[config.mk]
export PLATFORM = asap7
export DESIGN_NAME = ihp13_sram_bist_ctrl_flat
export DESIGN_NICKNAME = d
export VERILOG_FILES = /design/src/rtl/ihp13_sram_bist_ctrl_if.sv /design/src/rtl/ihp13_sram_bist_ctrl.sv /design/src/flat_wrapper.sv
export SDC_FILE = /design/constraint.sdc
export NUM_CORES = 1
export LEC_CHECK = 0
export BUFFER_PORTS_ARGS = -buffer_cell BUFx2_ASAP7_75t_R
export CORE_ASPECT_RATIO = 1.4
export CORE_MARGIN = 1
export CORE_UTILIZATION = 50
export CORNER = BC
export DETAILED_ROUTE_END_ITERATION = 10
export GPL_ROUTABILITY_DRIVEN = 0
export PLACE_DENSITY = 0.83
export SYNTH_ARGS = -nofsm -noshare
export SYNTH_HDL_FRONTEND = slang
export SYNTH_SLANG_ARGS = --single-unit
[constraint.sdc]
# times in ps, capacitances in fF
create_clock -name clk_i -period 377 [get_ports clk_i]
set_input_delay 18.85 -clock clk_i [delete_from_list [all_inputs] [get_ports clk_i]]
set_output_delay 18.85 -clock clk_i [all_outputs]
set_load 0.5 [all_outputs]
[src/rtl/ihp13_sram_bist_ctrl_if.sv]
// ihp13_sram_bist_ctrl_if
// BIST port bundle between the March C- controller and an IHP SG13 single-port SRAM macro.
//   bist_en   -> A_BIST_EN    selects the BIST port of the macro
//   bist_men  -> A_BIST_MEN   memory enable
//   bist_wen  -> A_BIST_WEN   write enable
//   bist_ren  -> A_BIST_REN   read enable
//   bist_addr -> A_BIST_ADDR  word address
//   bist_din  -> A_BIST_DIN   write data
//   bist_bm   -> A_BIST_BM    bit mask
//   dout      <- A_DOUT       read data, one cycle after the read
// master: controller side; slave: macro side.
interface ihp13_sram_bist_ctrl_if #(
   parameter int unsigned AddrWidth = 8,
   parameter int unsigned DataWidth = 64
);
   logic                 bist_en;
   logic                 bist_men;
   logic                 bist_wen;
   logic                 bist_ren;
   logic [AddrWidth-1:0] bist_addr;
   logic [DataWidth-1:0] bist_din;
   logic [DataWidth-1:0] bist_bm;
   logic [DataWidth-1:0] dout;

   modport master (
      output bist_en, bist_men, bist_wen, bist_ren, bist_addr, bist_din, bist_bm,
      input  dout
   );

   modport slave (
      input  bist_en, bist_men, bist_wen, bist_ren, bist_addr, bist_din, bist_bm,
      output dout
   );
endinterface

[src/rtl/ihp13_sram_bist_ctrl.sv]
// ihp13_sram_bist_ctrl
// March C- self-test controller for an IHP SG13 single-port SRAM macro. Runs
//   E0 up(w0), E1 up(r0,w1), E2 up(r1,w0), E3 down(r0,w1), E4 down(r1,w0), E5 up(r0)
// with one operation per cycle and checks every read one cycle later.
// Ports:
//   clk_i        clock (also the macro BIST clock)
//   rst_i        synchronous active-high reset
//   start_i      start request, honoured in IDLE or DONE
//   busy_o       test in progress (RUN and DRAIN)
//   done_o       test finished, results valid
//   pass_o       no mismatch seen, only driven in DONE
//   err_cnt_o    saturating mismatch counter
//   fail_addr_o  address of the first mismatch
//   fail_elem_o  March element of the first mismatch
//   bist         macro BIST port (master side)
module ihp13_sram_bist_ctrl #(
   parameter int unsigned NumWords    = 256,
   parameter int unsigned DataWidth   = 64,
   parameter int unsigned AddrWidth   = $clog2(NumWords),
   parameter int unsigned ErrCntWidth = 16
) (
   input  logic                   clk_i,
   input  logic                   rst_i,
   input  logic                   start_i,
   output logic                   busy_o,
   output logic                   done_o,
   output logic                   pass_o,
   output logic [ErrCntWidth-1:0] err_cnt_o,
   output logic [AddrWidth-1:0]   fail_addr_o,
   output logic [2:0]             fail_elem_o,
   ihp13_sram_bist_ctrl_if.master bist
);

   localparam logic [1:0] StIdle  = 2'd0;
   localparam logic [1:0] StRun   = 2'd1;
   localparam logic [1:0] StDrain = 2'd2;
   localparam logic [1:0] StDone  = 2'd3;

   localparam logic [AddrWidth-1:0] AddrMax = AddrWidth'(NumWords - 1);

   logic [1:0]             state_q, state_d;
   logic [2:0]             elem_q, elem_d;
   logic [AddrWidth-1:0]   addr_q, addr_d;
   // 0: first (or only) operation of an element at this address, 1: the write of a r/w pair
   logic                   phase_q, phase_d;

   // Read check pipeline: what the read issued last cycle should return
   logic                   chk_vld_q, chk_vld_d;
   logic                   chk_exp_q, chk_exp_d;
   logic [2:0]             chk_elem_q, chk_elem_d;
   logic [AddrWidth-1:0]   chk_addr_q, chk_addr_d;

   logic [ErrCntWidth-1:0] err_cnt_q, err_cnt_d;
   logic [AddrWidth-1:0]   fail_addr_q, fail_addr_d;
   logic [2:0]             fail_elem_q, fail_elem_d;
   logic                   first_fail_q, first_fail_d;

   logic two_op, elem_down, op_write, op_val, addr_last, mismatch, in_run;

   // Current operation decode
   always_comb begin
      two_op    = (elem_q != 3'd0) && (elem_q != 3'd5);
      elem_down = (elem_q == 3'd3) || (elem_q == 3'd4);
      op_write  = (elem_q == 3'd0) || phase_q;
      op_val    = 1'b0;
      if (op_write) begin
         op_val = (elem_q == 3'd1) || (elem_q == 3'd3);  // w1 elements
      end else begin
         op_val = (elem_q == 3'd2) || (elem_q == 3'd4);  // r1 elements
      end
      addr_last = elem_down ? (addr_q == '0) : (addr_q == AddrMax);
   end

   assign mismatch = chk_vld_q && (bist.dout != {DataWidth{chk_exp_q}});

   always_comb begin
      state_d      = state_q;
      elem_d       = elem_q;
      addr_d       = addr_q;
      phase_d      = phase_q;
      chk_vld_d    = 1'b0;
      chk_exp_d    = chk_exp_q;
      chk_elem_d   = chk_elem_q;
      chk_addr_d   = chk_addr_q;
      err_cnt_d    = err_cnt_q;
      fail_addr_d  = fail_addr_q;
      fail_elem_d  = fail_elem_q;
      first_fail_d = first_fail_q;

      case (state_q)
         StIdle, StDone: begin
            if (start_i) begin
               state_d      = StRun;
               elem_d       = 3'd0;
               addr_d       = '0;
               phase_d      = 1'b0;
               err_cnt_d    = '0;
               fail_addr_d  = '0;
               fail_elem_d  = 3'd0;
               first_fail_d = 1'b0;
            end
         end
         StRun: begin
            if (!op_write) begin
               chk_vld_d  = 1'b1;
               chk_exp_d  = op_val;
               chk_elem_d = elem_q;
               chk_addr_d = addr_q;
            end
            if (two_op && !phase_q) begin
               phase_d = 1'b1;
            end else begin
               phase_d = 1'b0;
               if (!addr_last) begin
                  addr_d = elem_down ? addr_q - 1'b1 : addr_q + 1'b1;
               end else if (elem_q == 3'd5) begin
                  state_d = StDrain;
               end else begin
                  elem_d = elem_q + 3'd1;
                  // E3 and E4 run downwards, so they start from the top address
                  addr_d = ((elem_q == 3'd2) || (elem_q == 3'd3)) ? AddrMax : '0;
               end
            end
         end
         StDrain: state_d = StDone;
         default: state_d = StIdle;
      endcase

      // chk_vld_q is only ever set in RUN, so this cannot collide with the clear on start
      if (mismatch) begin
         if (err_cnt_q != '1) begin
            err_cnt_d = err_cnt_q + 1'b1;
         end
         if (!first_fail_q) begin
            first_fail_d = 1'b1;
            fail_addr_d  = chk_addr_q;
            fail_elem_d  = chk_elem_q;
         end
      end
   end

   always_ff @(posedge clk_i) begin
      if (rst_i) begin
         state_q      <= StIdle;
         elem_q       <= 3'd0;
         addr_q       <= '0;
         phase_q      <= 1'b0;
         chk_vld_q    <= 1'b0;
         chk_exp_q    <= 1'b0;
         chk_elem_q   <= 3'd0;
         chk_addr_q   <= '0;
         err_cnt_q    <= '0;
         fail_addr_q  <= '0;
         fail_elem_q  <= 3'd0;
         first_fail_q <= 1'b0;
      end else begin
         state_q      <= state_d;
         elem_q       <= elem_d;
         addr_q       <= addr_d;
         phase_q      <= phase_d;
         chk_vld_q    <= chk_vld_d;
         chk_exp_q    <= chk_exp_d;
         chk_elem_q   <= chk_elem_d;
         chk_addr_q   <= chk_addr_d;
         err_cnt_q    <= err_cnt_d;
         fail_addr_q  <= fail_addr_d;
         fail_elem_q  <= fail_elem_d;
         first_fail_q <= first_fail_d;
      end
   end

   assign in_run      = (state_q == StRun);
   assign busy_o      = in_run || (state_q == StDrain);
   assign done_o      = (state_q == StDone);
   assign pass_o      = done_o && (err_cnt_q == '0);
   assign err_cnt_o   = err_cnt_q;
   assign fail_addr_o = fail_addr_q;
   assign fail_elem_o = fail_elem_q;

   assign bist.bist_en   = busy_o;
   assign bist.bist_men  = in_run;
   assign bist.bist_wen  = in_run && op_write;
   assign bist.bist_ren  = in_run && !op_write;
   assign bist.bist_addr = in_run ? addr_q : '0;
   assign bist.bist_din  = (in_run && op_write) ? {DataWidth{op_val}} : '0;
   assign bist.bist_bm   = in_run ? {DataWidth{1'b1}} : '0;

endmodule

[src/flat_wrapper.sv]
// flat-port wrapper written by rule: the top's interface ports become plain ports
module ihp13_sram_bist_ctrl_flat 
#(
   parameter int unsigned NumWords    = 256,
   parameter int unsigned DataWidth   = 64,
   parameter int unsigned AddrWidth   = $clog2(NumWords),
   parameter int unsigned ErrCntWidth = 16
)
  (clk_i, rst_i, start_i, busy_o, done_o, pass_o, err_cnt_o, fail_addr_o, fail_elem_o, bist_bist_en, bist_bist_men, bist_bist_wen, bist_bist_ren, bist_bist_addr, bist_bist_din, bist_bist_bm, bist_dout);
  ihp13_sram_bist_ctrl_if #(.AddrWidth(AddrWidth), .DataWidth(DataWidth)) bist_i ();
  input  logic clk_i;
  input  logic rst_i;
  input  logic start_i;
  output logic busy_o;
  output logic done_o;
  output logic pass_o;
  output logic [ErrCntWidth-1:0] err_cnt_o;
  output logic [AddrWidth-1:0] fail_addr_o;
  output logic [2:0] fail_elem_o;
  output wire logic [$bits(bist_i.bist_en)-1:0] bist_bist_en;
  output wire logic [$bits(bist_i.bist_men)-1:0] bist_bist_men;
  output wire logic [$bits(bist_i.bist_wen)-1:0] bist_bist_wen;
  output wire logic [$bits(bist_i.bist_ren)-1:0] bist_bist_ren;
  output wire logic [$bits(bist_i.bist_addr)-1:0] bist_bist_addr;
  output wire logic [$bits(bist_i.bist_din)-1:0] bist_bist_din;
  output wire logic [$bits(bist_i.bist_bm)-1:0] bist_bist_bm;
  input wire logic [$bits(bist_i.dout)-1:0] bist_dout;
  assign bist_bist_en = bist_i.bist_en;
  assign bist_bist_men = bist_i.bist_men;
  assign bist_bist_wen = bist_i.bist_wen;
  assign bist_bist_ren = bist_i.bist_ren;
  assign bist_bist_addr = bist_i.bist_addr;
  assign bist_bist_din = bist_i.bist_din;
  assign bist_bist_bm = bist_i.bist_bm;
  assign bist_i.dout = bist_dout;
  ihp13_sram_bist_ctrl #(.NumWords(NumWords), .DataWidth(DataWidth), .AddrWidth(AddrWidth), .ErrCntWidth(ErrCntWidth)) u_core (.clk_i(clk_i), .rst_i(rst_i), .start_i(start_i), .busy_o(busy_o), .done_o(done_o), .pass_o(pass_o), .err_cnt_o(err_cnt_o), .fail_addr_o(fail_addr_o), .fail_elem_o(fail_elem_o), .bist(bist_i));
endmodule
==> run_results.csv, run 1 <==
group,metric,value,unit
outcome,status,"finished, final reports clean",
global_routing,grt_max_degree,69,
layout,fin_area,76.8,um2
setup_path,cpMostUsedCell,"INVx1",
setup_path,crit_path_end_kind,"output pin",
setup_path,critPathTopFamily,"buffers and inverters",
floorplanning,rows,50,
setup_path,critical_path_buf_inv_count,4,
floorplanning,coreArea,131,um2
setup_path,slowest_delay,60,ps
sta,grt_setup_unrepaired,"no",
pwr,comb_power_share,0.221,
pwr,p_seq_frac,0.468,
synth,ys_ff_latch,55,
detailed_routing,final_antenna_net_count,0,
clock_network,clock_latency,45,ps
setup_path,crit_path_cell_trace,"INVx1 > NAND2x1 > INVx1 > BUFx3 > OA21x2 > BUFx2",
clock_network,cts.sinks,55,
setup_path,critPathLaunchType,"flop",
layout,nets,771,
sta,slew_viol_final,0,
pwr,switching_share,0.272,
global_routing,grt_first_pass_wirelength,2530,um
layout,multiInputGateArea,36.2,um2
clock_network,clk_path_buf_depth,2,
global_routing,globalRoutem2Util,0.195,
global_routing,grtUsagem3,0.212,
worst_hold_path,whs_path_depth,3,
clock_network,cts_tree,"done",
sta,worst_pin_slew,119,ps
pwr,netSwitchingPower,0.130,mW
pwr,peakVddDrop,3030,uV
sta,fmax,3070,MHz
detailed_routing,vias,5672,
sta,layout_worst_path_cycle_share,0.863,
setup_path,worstPathArrival,306,ps
detailed_routing,wl_per_cell,2.05,um
setup_path,reg2regPathDepth,8,
synth,yosys.area.top_type_share,0.240,
synth,syn_inst,614,
placement,dp.cells,795,
sta,hold_viol,0,
sta,setup_viol,0,
floorplanning,die_x,11.8,um
global_routing,grt_pass1_vias,5540,
synth,synth_area,66.9,um2
sta,fin_crit,325,ps
global_routing,grtUsagem4,0.0494,
pwr,power_density,6220,nW/um2
detailed_routing,firstDrtPassIters,4,
synth,ys.flop_type,"DFFHQNx1",
layout,seq_area,16.0,um2
setup_path,critPathKind,"flop to output pin",
layout,fillers,731,
pwr,power.internal,0.348,mW
detailed_routing,wirelength,1650,um
detailed_routing,detail_route.iter0.violations,181,
synth,avgSynthCellArea,0.109,um2
setup_path,cp_data_required_time,358,ps
synth,synth_nets,682,
clock_network,cts-resized-gates,0,
layout,syn_to_final_growth,14.7,%
sta,max_slew_margin,0.629,
floorplanning,die_area,185,um2
placement,dpl_cell_area,75.6,um2
synth,yosysWarningCount,1,
pwr,total_power,0.478,mW
layout,insertedDiodeCount,0,
worst_hold_path,hp-class,"input port to flop",
synth,yosys.area.top_type,"DFFHQNx1",
synth,synthArstFlopShare,0,
flow_run,drv_cap,0,
setup_path,path_max_fanout,68,
synth,ys_types,36,
sta,tns,0,ps
synth,synthTopCellsByArea,"DFFHQNx1, BUFx2, OA211x2",
layout,drive_gt1_frac,0.487,
setup_path,worst-path-stages,6,
global_routing,busiest_layer,"M3",
detailed_routing,viasPerCell,7.05,
floorplanning,start_util,0.510,
setup_path,cp_slowest_cell,"DFFHQNx1",
sta,finalClockSkew,3.03,ps
global_routing,grtUsageTotal,0.105,
clock_network,numCtsBuffers,5,
clock_network,path_clk_slew,23,ps
floorplanning,ioPinCount,237,
clock_network,cts_root_buf,"BUFx4",
floorplanning,die_h,15.7,um
clock_network,cts_max_level,2,
pwr,power.share.clock,0.311,
sta,holdWs,13.0,ps
layout,finalNonFillerCells,804,
global_routing,grt_overflow,0,
synth,seq_area_frac_synth,0.240,
detailed_routing,drc_errors,0,
pwr,p_leak,50.2,nW
placement,port_buffers,236,
placement,hpwl,1350,um
cells in the final DEF (no fill, tap or decap), types with 5 or more instances in the layout:
master    count
OAI21x1       8
AOI21x1      12
OA211x2      28
NOR2x1       26
DFFHQNx1     55
NAND2x1      26
AND2x2       21
BUFx2       238
AND4x1       25
AO221x1      10
OA21x2       21
BUFx3         8
AND3x1       20
OR3x1        21
XNOR2x2       9
OR4x1        23
AND5x1       11
AO21x1       35
BUFx4         5
INVx1        58
NOR3x1       17
metrics by stage:
stage	setup slack (ps)	util
floorplan	27.0	-
global placement	77.2	0.576
detailed placement	73.3	0.576
CTS	66.0	0.585
global route	42.9	0.585
finish	51.8	0.585
Yosys cell counts, types with 3 or more instances:
| cell type | count |
|---|---|
| AND3x1 | 20 |
| OR4x1 | 23 |
| AND4x1 | 25 |
| BUFx2 | 154 |
| AOI21x1 | 12 |
| AO32x1 | 3 |
| NAND2x1 | 26 |
| XNOR2x2 | 9 |
| BUFx3 | 5 |
| NOR3x1 | 17 |
| AND5x1 | 11 |
| AO22x1 | 3 |
| OA21x2 | 21 |
| AO21x1 | 35 |
| DFFHQNx1 | 55 |
| AO221x1 | 10 |
| INVx1 | 58 |
| AOI211x1 | 3 |
| NOR2x1 | 26 |
| OA211x2 | 28 |
| AND2x2 | 21 |
| OR3x1 | 21 |
| OAI21x1 | 8 |
final timing paths:
check               startpoint                    to  slack (ps)
max          u_core.state_q[0]         bist_bist_wen          52
min                    start_i  u_core.err_cnt_o[14]          13
max reg2reg   u_core.elem_q[2]      u_core.addr_q[6]          75
min reg2reg     u_core.phase_q        u_core.phase_q          44
final cells by class:
class	count	share of cell area
Sequential cell	55	0.209
Timing Repair Buffer	245	0.234
Clock buffer	7	0.0133
Inverter	58	0.0330
Multi-Input combinational cell	338	0.471
Tap cell	100	0.0380
Clock inverter	1	0.00152
tightest hold or removal path: stages:
cell and delay, ps:
BUFx2 19, AO221x1 26, AOI21x1 7
sequential cells by signal, summed over array words and instances (netlist names), 2 cells and up:
signal / flops
u_core.err_cnt_o: 16
u_core.addr_q: 8
u_core.chk_addr_q: 8
u_core.fail_addr_o: 8
u_core.chk_elem_q: 3
u_core.elem_q: 3
u_core.fail_elem_o: 3
u_core.state_q: 2
power groups by stage:
stage	clock (mW)	combinational [mW]	sequential [mW]
final	0.149	0.105	0.223
after global routing	0.154	0.110	0.224
after CTS	0.149	0.105	0.223
after detailed placement	0	0.105	0.232
after global placement	0	0.103	0.232
after floorplan	0	0.0841	0.231
routing by layer:
metal | part of all wire | up-vias | routed length [um]
M1 | - | 2189 | -
M2 | 0.29 | 2844 | 481
M3 | 0.48 | 504 | 796
M4 | 0.15 | 135 | 240
M5 | 0.079 | 0 | 131
M6 | 0 | 0 | 0
M7 | 0 | - | 0
logic make-up after synthesis:
logic type	count (synthesis)	share of synthesized area
compound gates	128	0.216
xor+xnor	9	0.0216
fa+ha+maj	2	0.00501
buf+inv	221	0.220
flops	55	0.240
simple gates	199	0.298
timing repair:
action	in CTS	in global routing
endpoints found under the hold margin	6	0
setup buffers	0	0
hold buffers	1	0
No activity file was read; power rests on OpenSTA's default activity.
==> run 2: changes to the inputs <==
Settings changed: CORE_UTILIZATION 50 to 54, CTS_CLUSTER_DIAMETER set to 25, PLACE_DENSITY 0.83 to 0.88.
Clock period 377 ps to 380 ps, I/O delays scaled along.
==> run 2 against run 1 <==
Compared with the run above: wire length shrank 1.1%; largest cell class unchanged; die area shrank 6.3%; worst setup slack gained 4.4 ps; flip-flop and latch count is the same; critical endpoint is now bist_bist_bm[22]; global-route usage grew 0.33 points; power shrank 0.88%; sequential share of layout area is essentially flat; hold slack lost 0.56 ps; via count grew 1.4%; utilization grew 4.8 points; sequential power is essentially flat; largest power group unchanged.
==> run_results.csv, run 2 (same netlist as run 1, synthesis figures left out) <==
group,metric,value,unit
outcome,status,"finished, final reports clean",
detailed_routing,top_layer,"M5",
detailed_routing,wirelength,1630,um
floorplanning,start_util,0.553,
floorplanning,ioPinCount,237,
sta,fin_ws,56.2,ps
clock_network,cts.sinks,55,
setup_path,critPathLaunchType,"flop",
setup_path,critical_path_buf_inv_count,4,
detailed_routing,detail_route.iter0.violations,164,
setup_path,r2r-start,"u_core.elem_q[0]",
setup_path,cp_data_required_time,361,ps
setup_path,worstPathArrival,305,ps
setup_path,rr_endpoint,"u_core.addr_q[6]",
detailed_routing,final_antenna_net_count,0,
detailed_routing,drc_errors,0,
layout,utilization,0.633,
clock_network,numCtsBuffers,5,
sta,layout_worst_path_cycle_share,0.852,
setup_path,crit_path_end_kind,"output pin",
layout,fillers,667,
global_routing,grt_max_degree,67,
floorplanning,die_h,15.2,um
pwr,power_density,6180,nW/um2
sta,max_slew_margin,0.621,
layout,fin_area,76.7,um2
layout,syn_to_final_growth,14.5,%
sta,fin_crit,324,ps
clock_network,cts_max_level,2,
clock_network,cts_setup_buffers,0,
sta,grt_setup_unrepaired,"no",
layout,final_common_cell,"BUFx2",
pwr,peakVddDrop,2960,uV
sta,setup_viol,0,
detailed_routing,drt-m2-wl,486,um
placement,dpl_cell_area,75.5,um2
sta,fmax,3090,MHz
sta,tns,0,ps
clock_network,clock_latency,46,ps
sta,worst_pin_slew,121,ps
worst_hold_path,min_to,"u_core.fail_addr_o[3]",
detailed_routing,firstDrtPassIters,4,
floorplanning,rows,48,
global_routing,grt_pass1_vias,5441,
setup_path,reg2regPathDepth,9,
global_routing,grt_first_pass_wirelength,2480,um
worst_hold_path,whs_path_depth,3,
setup_path,ff2ff_setup_slack,75,ps
clock_network,clk_path_buf_depth,2,
detailed_routing,viasPerCell,7.19,
detailed_routing,wl_m3,782,um
setup_path,crit_path_cell_trace,"INVx1 > NAND2x1 > INVx1 > BUFx3 > BUFx2",
sta,finalClockSkew,2.82,ps
setup_path,path_max_fanout,66,
setup_path,worst-path-stages,5,
worst_hold_path,hp-start,"rst_i",
global_routing,grt_overflow,0,
placement,port_buffers,236,
floorplanning,die_area,173,um2
layout,drive_gt1_frac,0.487,
layout,largest_reg_flops,16,
flow_run,drv_cap,0,
setup_path,critPathTopFamily,"buffers and inverters",
clock_network,cts_tree,"done",
placement,place_ws,76.9,ps
sta,hold_viol,0,
setup_path,critPathKind,"flop to output pin",
detailed_routing,wl_m4,244,um
clock_network,path_clk_slew,23,ps
worst_hold_path,hp-class,"input port to flop",
layout,nets,771,
sta,slew_viol_final,0,
global_routing,grtUsageTotal,0.108,
setup_path,cp_slowest_cell,"DFFHQNx1",
floorplanning,die_x,11.4,um
pwr,p_leak,50.2,nW
detailed_routing,vias,5750,
placement,hpwl,1330,um
layout,insertedDiodeCount,0,
clock_network,cts_root_buf,"BUFx4",
setup_path,cpMostUsedCell,"INVx1",
setup_path,slowest_delay,60,ps
detailed_routing,wl_per_cell,2.04,um
layout,layout_common_cells,"BUFx2, INVx1, DFFHQNx1",
floorplanning,coreArea,121,um2
[run 2: worst register-to-register path, stage delays in order, from the launching register on]
cell and delay, ps:
DFFHQNx1 59, NOR2x1 26, NAND2x1 35, NAND2x1 33
FAx1 42, AO32x1 25, AO32x1 21, XNOR2x2 26
OA211x2 21, OA21x2 17
[run 2: cell type report]
type	count	area (um2)	share of cell area
clock buffer	7	1.02	0.0133
clock inverter	1	0.117	0.00152
inverter	58	2.54	0.0331
multi-input combinational	338	36.2	0.472
sequential	55	16.0	0.209
tap	96	2.80	0.0365
timing repair buffer	245	18.0	0.234
[run 2: routing by layer]
metal	vias to the layer above	track usage
M7	-	0
M5	0	0.0560
M3	516	0.219
M1	2189	-
M2	2911	0.196
M6	0	0
M4	134	0.0585
[run 2: where the power goes]
part | internal [mW] | leakage (nW) | total [mW] | switching [mW]
Combinational | 0.0527 | 40.2 | 0.103 | 0.0499
Sequential | 0.219 | 9.06 | 0.223 | 0.00404
Clock | 0.0727 | 0.978 | 0.148 | 0.0754
Total | 0.344 | 50.2 | 0.474 | 0.129
[run 2: repair_timing]
action                                  CTS  global route
gates resized for setup                   0             0
endpoints found under the setup margin    0             0
hold buffers                              1             0
hold endpoints to repair                  8             0
[run 2: how the worst max path moves through the flow]
stage | to | startpoint | slack (ps)
after floorplan | u_core.addr_q[7] | u_core.state_q[0] | 30
after global placement | u_core.addr_q[4] | u_core.elem_q[1] | 84
after detailed placement | u_core.addr_q[6] | u_core.elem_q[0] | 77
after CTS | bist_bist_bm[22] | u_core.state_q[0] | 59
after global routing | bist_bist_bm[22] | u_core.state_q[0] | 46
final | bist_bist_bm[22] | u_core.state_q[0] | 56
[run 2: per-stage QoR]
step	power (mW)	hold WS [ps]	cells
5_1_grt	0.483	11.5	800
3_5_place_dp	0.333	42.6	791
6_report	0.474	12.4	800
4_1_cts	0.473	9.89	800
3_3_place_gp	0.332	43.6	791
2_1_floorplan	0.312	36.0	614
==> run 3: changes to the inputs <==
Settings changed: MAX_ROUTING_LAYER set to M5, REMOVE_ABC_BUFFERS set to 1.
==> run 3 against run 2 <==
Compared with the run above: via count decreased by 2.2%; critical path type is now flop to flop; combinational power barely moved; global-route usage is 3.2 points higher.
==> run_results.csv, run 3 (same netlist as run 1, synthesis figures left out) <==
group,metric,value,unit
clock_network,numCtsBuffers,5,
detailed_routing,wl_per_cell,2.02,um
floorplanning,start_util,0.553,
detailed_routing,wirelength,1610,um
sta,layout_worst_path_cycle_share,0.860,
clock_network,clock_latency,46,ps
sta,finalClockSkew,2.94,ps
pwr,power_density,6160,nW/um2
detailed_routing,drc_errors,0,
clock_network,cts-resized-gates,0,
pwr,peakVddDrop,2510,uV
global_routing,grt_max_degree,66,
detailed_routing,viasPerCell,7.04,
worst_hold_path,min_to,"u_core.state_q[0]",
flow_run,drv_cap,0,
setup_path,cp_slowest_cell,"DFFHQNx1",
detailed_routing,firstDrtPassIters,4,
global_routing,grt_pass1_vias,5556,
pwr,total_power,0.471,mW
setup_path,critPathLaunchType,"flop",
setup_path,critPathLaunch,"u_core.elem_q[1]",
sta,hold_viol,0,
floorplanning,die_h,15.2,um
layout,layout_common_cells,"BUFx2, INVx1, DFFHQNx1",
setup_path,worstPathArrival,366,ps
setup_path,slowest_delay,60,ps
placement,hpwl,1310,um
global_routing,grtUsageTotal,0.140,
setup_path,crit_path_cell_trace,"INVx1 > OR3x1 > NAND2x1 > FAx1 > OR4x1 > AO32x1 > XNOR2x2 > OA211x2 > OA21x2",
clock_network,hold_buffers,1,
setup_path,ff2ff_setup_slack,53,ps
sta,fin_crit,327,ps
clock_network,cts.sinks,55,
detailed_routing,final_antenna_net_count,0,
layout,insertedDiodeCount,0,
sta,grt_setup_unrepaired,"no",
setup_path,r2r-start,"u_core.elem_q[1]",
layout,largest_reg_flops,16,
clock_network,cts_tree,"done",
sta,tns,0,ps
sta,max_slew_margin,0.624,
setup_path,path_max_fanout,11,
outcome,status,"finished, final reports clean",
setup_path,cp_data_required_time,419,ps
setup_path,reg2regPathDepth,9,
sta,setup_viol,0,
global_routing,grt_first_pass_wirelength,2470,um
layout,drive_gt1_frac,0.486,
worst_hold_path,whs_path_depth,3,
clock_network,cts_max_level,2,
setup_path,crit_path_end_kind,"flop",
floorplanning,rows,48,
layout,fillers,667,
detailed_routing,detail_route.iter0.violations,221,
floorplanning,die_area,173,um2
clock_network,cts_setup_buffers,0,
global_routing,grt_overflow,0,
clock_network,path_clk_slew,23,ps
sta,worst_pin_slew,120,ps
sta,slew_viol_final,0,
layout,syn_to_final_growth,14.3,%
clock_network,clk_path_buf_depth,2,
worst_hold_path,hp-start,"rst_i",
sta,fmax,3060,MHz
setup_path,critPathKind,"flop to flop",
layout,final_common_cell,"BUFx2",
pwr,p_leak,49.9,nW
placement,port_buffers,236,
layout,nets,770,
detailed_routing,vias,5622,
floorplanning,ioPinCount,237,
floorplanning,coreArea,121,um2
setup_path,rr_endpoint,"u_core.addr_q[6]",
clock_network,cts_root_buf,"BUFx4",
floorplanning,die_x,11.4,um
worst_hold_path,hp-class,"input port to flop",
-- run 3: cell types whose count changed in the layout (fill, tap and decap cells not counted) --
cell / delta
BUFx3: -1
BUFx2: -1
BUFx12: +2
BUFx24: -1
-- run 3: worst max-delay path by stage --
stage                     cells past startpoint  slack (ps)                to
after floorplan                               6          24  u_core.addr_q[7]
after global placement                       10          62  u_core.addr_q[4]
after detailed placement                      9          54  u_core.addr_q[6]
after CTS                                     9          55  u_core.addr_q[6]
after global routing                          9          42  u_core.addr_q[6]
final                                         9          53  u_core.addr_q[6]
-- run 3: area by class of cell --
class                      count  area, um2  share of cell area
clock buffer                   7      0.977              0.0128
clock inverter                 1      0.117             0.00152
inverter                      58       2.54              0.0331
multi-input combinational    338       36.2               0.473
sequential                    55       16.0               0.210
tap                           96       2.80              0.0366
timing repair buffer         244       17.9               0.234
-- run 3: metal layers --
layer,vias to the layer above,routed length (um),GRT usage
M2,2909,593,0.230
M4,98,142,0.0286
M1,2187,-,-
M7,-,0,-
M5,0,94,0.0446
M6,0,0,-
M3,428,779,0.221
-- run 3: critical path: cells and delay by family, from the launching register on --
kind	cells	cell delay, ps
xor gates and xnor gates	1	21
AOI/OAI and AO/OA	3	58
adders and majority gates	1	34
and+or+nand+nor	3	118
buffers and inverters	1	28
DFF	1	60
-- run 3: per-stage QoR --
| stage | cell area (um2) | cells | utilization | worst slack (ps) | hold WS (ps) |
|---|---|---|---|---|---|
| 6_report | 76.5 | 799 | 0.632 | 53.3 | 12.2 |
| 5_1_grt | 76.5 | 799 | 0.632 | 42.1 | 12.1 |
| 4_1_cts | 76.5 | 799 | 0.632 | 55.0 | 11.1 |
| 3_5_place_dp | 75.4 | 790 | 0.622 | 54.1 | 44.1 |
| 3_3_place_gp | 75.4 | 790 | 0.622 | 61.5 | 44.7 |
| 2_1_floorplan | 54.7 | 451 | - | 24.3 | 13.7 |
-- run 3: power breakdown --
part           switching, mW  total (mW)  internal (mW)
Sequential           0.00427       0.223          0.219
Combinational         0.0500       0.103         0.0529
Clock                 0.0753       0.145         0.0700
